==> src/rtl/dct_pkg.sv <==
// Shared constants, bank-state type and address/saturation helpers for the DCT transpose buffer.
package dct_pkg;

  localparam int unsigned DctPoints     = 8;
  localparam int unsigned DctLog2Points = 3;
  localparam int unsigned DctDinWidth   = 19;
  localparam int unsigned DctDoutWidth  = 15;
  localparam int unsigned SatMaxWidth   = 32;

  typedef enum logic [1:0] {
    BankEmpty,
    BankFilling,
    BankFull,
    BankReading
  } bank_state_e;

  function automatic logic bank_holds_data(input bank_state_e st);
    return (st == BankFull) || (st == BankReading);
  endfunction

  // din is sign-extended to SatMaxWidth; clip when bits [in_w-1:out_w-1] disagree with the sign.
  function automatic logic [SatMaxWidth-1:0] sat_clip(input logic [SatMaxWidth-1:0] din,
                                                      input int unsigned in_w,
                                                      input int unsigned out_w);
    logic                   sign;
    logic [SatMaxWidth-1:0] mask;
    logic [SatMaxWidth-1:0] masked;
    logic [SatMaxWidth-1:0] max_pos;
    logic                   clip;
    sign    = |(din & (32'd1 << (in_w - 1)));
    mask    = ((32'd1 << in_w) - 32'd1) & ~((32'd1 << (out_w - 1)) - 32'd1);
    masked  = din & mask;
    clip    = sign ? (masked != mask) : (masked != '0);
    max_pos = (32'd1 << (out_w - 1)) - 32'd1;
    if (!clip) begin
      return din;
    end
    return sign ? ~max_pos : max_pos;
  endfunction

  // Column-major offset: (cnt mod N) * N + cnt / N.
  function automatic logic [SatMaxWidth-1:0] transpose_addr(input logic [SatMaxWidth-1:0] cnt,
                                                            input int unsigned log2n);
    logic [SatMaxWidth-1:0] n_mask;
    n_mask = (32'd1 << log2n) - 32'd1;
    return ((cnt & n_mask) << log2n) | ((cnt >> log2n) & n_mask);
  endfunction

endpackage

==> src/rtl/dct_tp_ram.sv <==
// Simple dual-port RAM holding both transpose banks: one write port, one registered read port.
module dct_tp_ram #(
  parameter int unsigned C_DEPTH      = 128,
  parameter int unsigned C_ADDR_WIDTH = 7,
  parameter int unsigned C_DATA_WIDTH = 19
) (
  input  logic                    CLK,
  input  logic                    we,
  input  logic [C_ADDR_WIDTH-1:0] waddr,
  input  logic [C_DATA_WIDTH-1:0] wdata,
  input  logic [C_ADDR_WIDTH-1:0] raddr,
  output logic [C_DATA_WIDTH-1:0] rdata
);

  logic [C_DATA_WIDTH-1:0] mem [C_DEPTH];

  always_ff @(posedge CLK) begin
    if (we) begin
      mem[waddr] <= wdata;
    end
    rdata <= mem[raddr];
  end

endmodule

==> src/rtl/dct_transpose_buffer.sv <==
// Ping-pong transpose memory between row and column DCT stages: row-major in, column-major out,
// with write flow control, read backpressure, programmable read gap and optional saturation.
module dct_transpose_buffer
  import dct_pkg::*;
#(
  parameter int unsigned C_POINTS      = 8,
  parameter int unsigned C_LOG2_POINTS = 3,
  parameter int unsigned C_DIN_WIDTH   = 19,
  parameter int unsigned C_DOUT_WIDTH  = 15,
  parameter int unsigned C_SATURATE    = 1,
  parameter int unsigned C_READ_GAP    = 0
) (
  input  logic                    CLK,
  input  logic                    RST,
  input  logic [C_DIN_WIDTH-1:0]  DIN,
  input  logic                    ND,
  output logic                    RFD,
  input  logic                    CRFD,
  output logic [C_DOUT_WIDTH-1:0] DOUT,
  output logic                    RDY,
  output logic                    OVERFLOW,
  output logic [1:0]              BANKS_FULL
);

  localparam int unsigned NumCells = C_POINTS * C_POINTS;
  localparam int unsigned CntW     = 2 * C_LOG2_POINTS;
  localparam int unsigned AddrW    = CntW + 1;
  localparam int unsigned GapW     = (C_READ_GAP > 0) ? $clog2(C_READ_GAP + 1) : 1;

  bank_state_e             bank_q [2];
  bank_state_e             bank_d [2];
  logic                    wr_bank_q, rd_bank_q;
  logic [CntW-1:0]         wr_cnt_q, rd_cnt_q;
  logic [GapW-1:0]         gap_q;
  logic                    ovf_q;
  logic [1:0]              banks_full_q;
  logic [AddrW-1:0]        rd_addr_q;
  logic                    rd_v0_q, rd_v1_q, rdy_q;
  logic [C_DOUT_WIDTH-1:0] dout_q, sat_val;
  logic [C_DIN_WIDTH-1:0]  ram_rdata;
  logic                    wr_en, wr_last, rd_issue, rd_last;

  assign RFD      = !bank_holds_data(bank_q[wr_bank_q]);
  assign wr_en    = ND && RFD;
  assign wr_last  = &wr_cnt_q;
  assign rd_issue = bank_holds_data(bank_q[rd_bank_q]) && CRFD && (gap_q == '0);
  assign rd_last  = &rd_cnt_q;

  // Fill and free always target different banks, so both updates can land in one cycle.
  always_comb begin
    bank_d = bank_q;
    if (wr_en) begin
      if (wr_last) bank_d[wr_bank_q] = BankFull;
      else         bank_d[wr_bank_q] = BankFilling;
    end
    if (rd_issue) begin
      if (rd_last) bank_d[rd_bank_q] = BankEmpty;
      else         bank_d[rd_bank_q] = BankReading;
    end
  end

  always_ff @(posedge CLK or posedge RST) begin
    if (RST) begin
      bank_q[0]    <= BankEmpty;
      bank_q[1]    <= BankEmpty;
      banks_full_q <= 2'd0;
      wr_bank_q    <= 1'b0;
      wr_cnt_q     <= '0;
      ovf_q        <= 1'b0;
    end else begin
      bank_q       <= bank_d;
      banks_full_q <= {1'b0, bank_holds_data(bank_d[0])} + {1'b0, bank_holds_data(bank_d[1])};
      if (ND && !RFD) begin
        ovf_q <= 1'b1;
      end
      if (wr_en) begin
        wr_cnt_q <= wr_cnt_q + CntW'(1);
        if (wr_last) begin
          wr_bank_q <= ~wr_bank_q;
        end
      end
    end
  end

  always_ff @(posedge CLK or posedge RST) begin
    if (RST) begin
      rd_bank_q <= 1'b0;
      rd_cnt_q  <= '0;
      gap_q     <= '0;
      rd_addr_q <= '0;
      rd_v0_q   <= 1'b0;
      rd_v1_q   <= 1'b0;
      rdy_q     <= 1'b0;
      dout_q    <= '0;
    end else begin
      rd_v0_q <= rd_issue;
      rd_v1_q <= rd_v0_q;
      rdy_q   <= rd_v1_q;
      if (rd_issue) begin
        rd_addr_q <= {rd_bank_q, CntW'(transpose_addr(32'(rd_cnt_q), C_LOG2_POINTS))};
        rd_cnt_q  <= rd_cnt_q + CntW'(1);
        gap_q     <= GapW'(C_READ_GAP);
        if (rd_last) begin
          rd_bank_q <= ~rd_bank_q;
        end
      end else if (gap_q != '0) begin
        gap_q <= gap_q - GapW'(1);
      end
      if (rd_v1_q) begin
        dout_q <= sat_val;
      end
    end
  end

  always_comb begin
    sat_val = '0;
    if (C_SATURATE != 0) begin
      sat_val = C_DOUT_WIDTH'(sat_clip(32'($signed(ram_rdata)), C_DIN_WIDTH, C_DOUT_WIDTH));
    end else begin
      sat_val = ram_rdata[C_DOUT_WIDTH-1:0];
    end
  end

  dct_tp_ram #(
    .C_DEPTH      (2 * NumCells),
    .C_ADDR_WIDTH (AddrW),
    .C_DATA_WIDTH (C_DIN_WIDTH)
  ) u_ram (
    .CLK   (CLK),
    .we    (wr_en),
    .waddr ({wr_bank_q, wr_cnt_q}),
    .wdata (DIN),
    .raddr (rd_addr_q),
    .rdata (ram_rdata)
  );

  assign DOUT       = dout_q;
  assign RDY        = rdy_q;
  assign OVERFLOW   = ovf_q;
  assign BANKS_FULL = banks_full_q;

endmodule

==> config.mk <==
export PLATFORM = asap7
export DESIGN_NAME = dct_transpose_buffer
export DESIGN_NICKNAME = d
export VERILOG_FILES = /design/src/rtl/dct_pkg.sv /design/src/rtl/dct_tp_ram.sv /design/src/rtl/dct_transpose_buffer.sv
export SDC_FILE = /design/constraint.sdc
export NUM_CORES = 2
export LEC_CHECK = 0
export ABC_AREA = 0
export BUFFER_PORTS_ARGS = -buffer_cell BUFx4_ASAP7_75t_R
export CORE_ASPECT_RATIO = 0.6
export CORE_MARGIN = 1.5
export CORE_UTILIZATION = 35
export CORNER = BC
export DETAILED_ROUTE_END_ITERATION = 6
export PLACE_DENSITY_LB_ADDON = 0.08
export SLEW_MARGIN = 20
export SYNTH_ARGS = -nofsm -noshare
export SYNTH_HDL_FRONTEND = slang
export SYNTH_SLANG_ARGS = --single-unit
==> constraint.sdc <==
# times in ps, capacitances in fF
create_clock -name CLK -period 330 [get_ports CLK]
set_input_delay 16.5 -clock CLK [delete_from_list [all_inputs] [get_ports CLK]]
set_output_delay 16.5 -clock CLK [all_outputs]
set_load 2 [all_outputs]
==> impl_metrics.ini <==
[synthesis]
synth_top_area_cell = DFFHQNx1
netlist_instances = 13015
syn_area_sq_um = 1656
synth.top_cells.by_area = DFFHQNx1 43%, AO21x1 15%, NOR2x1 13%, OA211x2 6.8%, BUFx2 5.1%
synthFlopType = DFFHQNx1
ys_ff_latch = 2495
syn_avg_cell_area_sq_um = 0.1272
synth_seq_area_share_pct = 44.16
yosysWarnings = 1
ys_types = 36
synth.top_cell.area_share_pct = 43.16
async_flop_share_pct = 1.764

[place]
hpwl_um = 36530
place_congestion = 0.5919
io_buffers = 42

[grt]
grt_pass1_vias = 97960
grt_pass1_wl_um = 73360
grt_max_degree = 62
grt_util_all_layers_pct = 12.09
overflow = 0

[cts]
cts_buffers = 121
clk_pin_slew_ps = 20
cts_max_path_buffers = 3
insertion_delay_ps = 114
ctsHtreeMaxLevel = 3
clock_sink_count = 2495
cts_tree = done
root_buffer = BUFx24

[cells_and_area]
mostFrequentLayoutCells = 2764 x AO21x1, 2451 x DFFHQNx1, 2401 x NOR2x1
fillCellCount = 21556
syn2layout_area_growth_pct = 7.165
finish.utilization_pct = 37.78
layout_commonest_cell = AO21x1
insertedDiodeCount = 0
num-nets-final = 13007
drive_above_1_share_pct = 22.89

[drt]
vias = 121301
drtIter0Drc = 2785
routed_via_density = 8.811
drc = 0
firstDrtPassIters = 6
wl_per_cell_um = 3.997
ant_nets = 0
wirelength_um = 55020

[min_path]
whs_path_depth = 7
hold_path_class = in2reg

[floorplanning]
placement_rows = 196
ios = 43
initial_core_util_pct = 35.25
die_x_um = 91.80
die-area_sq_um = 5167
core_sq_um = 4698
dieHeight_um = 56.28

[critical_path]
timing.rr.end = u_ram.rdata[9]$_DFF_P_
max_stage_delay_ps = 47
cp-end-kind = register
crit_required_ps = 428
r2r_cells = 11
cp.arrival_ps = 446
endpoint = u_ram.rdata[9]$_DFF_P_
crit_path_max_fanout = 11
startpoint_type = register
cp_slowest_cell = DFFASRHQNx1
crit_path_cell_trace = BUFx6f, INVx8, BUFx12f, BUFx6f, BUFx4f, NAND2x1, OA211x2, OR4x1, AND3x2, OA33x2, AND2x2
r2r-start = rd_addr_q[0]$_DFFE_PP0P_
r2r_slack_ps = -18
critical_path.most_common_cell = BUFx6f
worstSetupPathType = reg2reg
startpoint = rd_addr_q[0]$_DFFE_PP0P_

[sta]
fin_skew_ps = 27.29
fmax_mhz = 2874
final.period_utilization_pct = 105.4
hold_viol = 0
min_period_ps = 347.9
setup-violations-final = 17
layout_setup_ws_ps = -17.92
tightest_slew_ps = 262.2
tns_ps = -155.0
rsz0062_at_grt = true
slew_viol_final = 0
slew_headroom_pct = 18.06

[pwr]
peakVddDrop_mv = 10.95
power_frac_seq_pct = 33.7
finalPower_mw = 41.35
p_sw_share_pct = 34.53
internal_power_mw = 27.07
clkPwrFrac_pct = 24.8
p_sw_mw = 14.28
p_comb_share_pct = 41.5
powerDensity_nw_per_um2 = 23300
leakagePower_nw = 1191

[status]
status = finished with violations
violations = setup timing

[run]
cap_violations = 0
[through the flow]
step	cell area, sq um	worst slack (ps)	hold WS [ps]	instances
6_report	1775	-17.92	13.87	13767
3_5_place_dp	1673	-28.07	38.50	13294
2_1_floorplan	1658	74.23	19.25	13058
4_1_cts	1763	-15.46	0.5748	13707
5_1_grt	1775	-21.99	3.754	13767
3_3_place_gp	1673	-29.05	37.93	13294
[metal layers]
metal	vias to the layer above	global-route usage (%)	routed length [um]
M7	-	0	0
M4	375	4.652	6484
M5	5	1.004	612
M2	70369	33.08	25570
M6	0	0	6
M1	43165	-	-
M3	7387	20.73	22350
[power groups by stage]
stage | Combinational (mW) | Sequential (mW) | Clock (mW)
6_report | 17.2 | 13.9 | 10.2
4_1_cts | 16.6 | 13.9 | 10.3
5_1_grt | 17.7 | 14.0 | 10.6
3_3_place_gp | 16.0 | 14.4 | 0
2_1_floorplan | 11.6 | 14.2 | 0
3_5_place_dp | 16.0 | 14.4 | 0
[registers in the layout (all words and copies together) (netlist names)]
register / count
wr_bank_q: 1
rd_addr_q: 7
wr_cnt_q: 6
u_ram.rdata: 19
RDY: 1
bank_q: 2
rd_bank_q: 1
OVERFLOW: 1
rd_cnt_q: 6
rd_v0_q: 1
rd_v1_q: 1
BANKS_FULL: 2
DOUT: 15
u_ram.mem: 2432
[kinds of logic (layout without fill, tap and decap cells)]
family | Yosys count | count (layout) | share of synthesized area, %
buffers and inverters | 2092 | 2112 | 7.967
other | 1 | 44 | 0.002641
xor gates and xnor gates | 10 | 10 | 0.09684
and+or+nand+nor | 4243 | 4243 | 22.60
AOI/OAI and AO/OA | 4174 | 4174 | 25.17
DFF | 2495 | 2495 | 44.16
[worst max-delay path: cells and delay by family, from the launching register on]
family	cells	cell delay (ps)
DFF	1	47
AOI/OAI and AO/OA	2	67
and+or+nand+nor	4	90
buffers and inverters	5	91
[worst min-delay path by stage]
stage,startpoint,to,slack [ps]
2_1_floorplan,ND,OVERFLOW$_DFFE_PP0P_,19
3_3_place_gp,OVERFLOW$_DFFE_PP0P_,OVERFLOW$_DFFE_PP0P_,38
3_5_place_dp,OVERFLOW$_DFFE_PP0P_,OVERFLOW$_DFFE_PP0P_,39
4_1_cts,DIN[16],u_ram.mem[36][16]$_DFFE_PP_,0.6
5_1_grt,DIN[0],u_ram.mem[38][0]$_DFFE_PP_,4
6_report,DIN[3],u_ram.mem[32][3]$_DFFE_PP_,14
[cells in the mapped netlist (all sizes together) (77+ instances only)]
master  number
AND2       337
OA21        77
DFFHQN    2451
OR4        194
BUF       1300
AOI211     148
AND3       158
AO21      2771
NOR2      2402
INV        792
OA211      961
OR3        102
OR2        191
NAND2      844
[what timing repair did]
item,4_1_cts,5_1_grt
gates cloned,5,14
resized for setup,119,79
endpoints found under the setup margin,15,19
hold buffers,149,1
endpoints found under the hold margin,2255,1
pin swaps,39,56
setup buffers,46,39
[area by class of cell]
type,instances,area (sq um),area share (%)
Clock buffer,187,65.38,3.684
Clock inverter,30,3.339,0.1881
Inverter,792,34.92,1.968
Multi-Input combinational cell,8427,793.7,44.72
Sequential cell,2495,731.4,41.21
Tap cell,689,20.09,1.132
Tie cell,44,1.925,0.1084
Timing Repair Buffer,1103,124.0,6.986
Power figures use the tool's default switching activity.
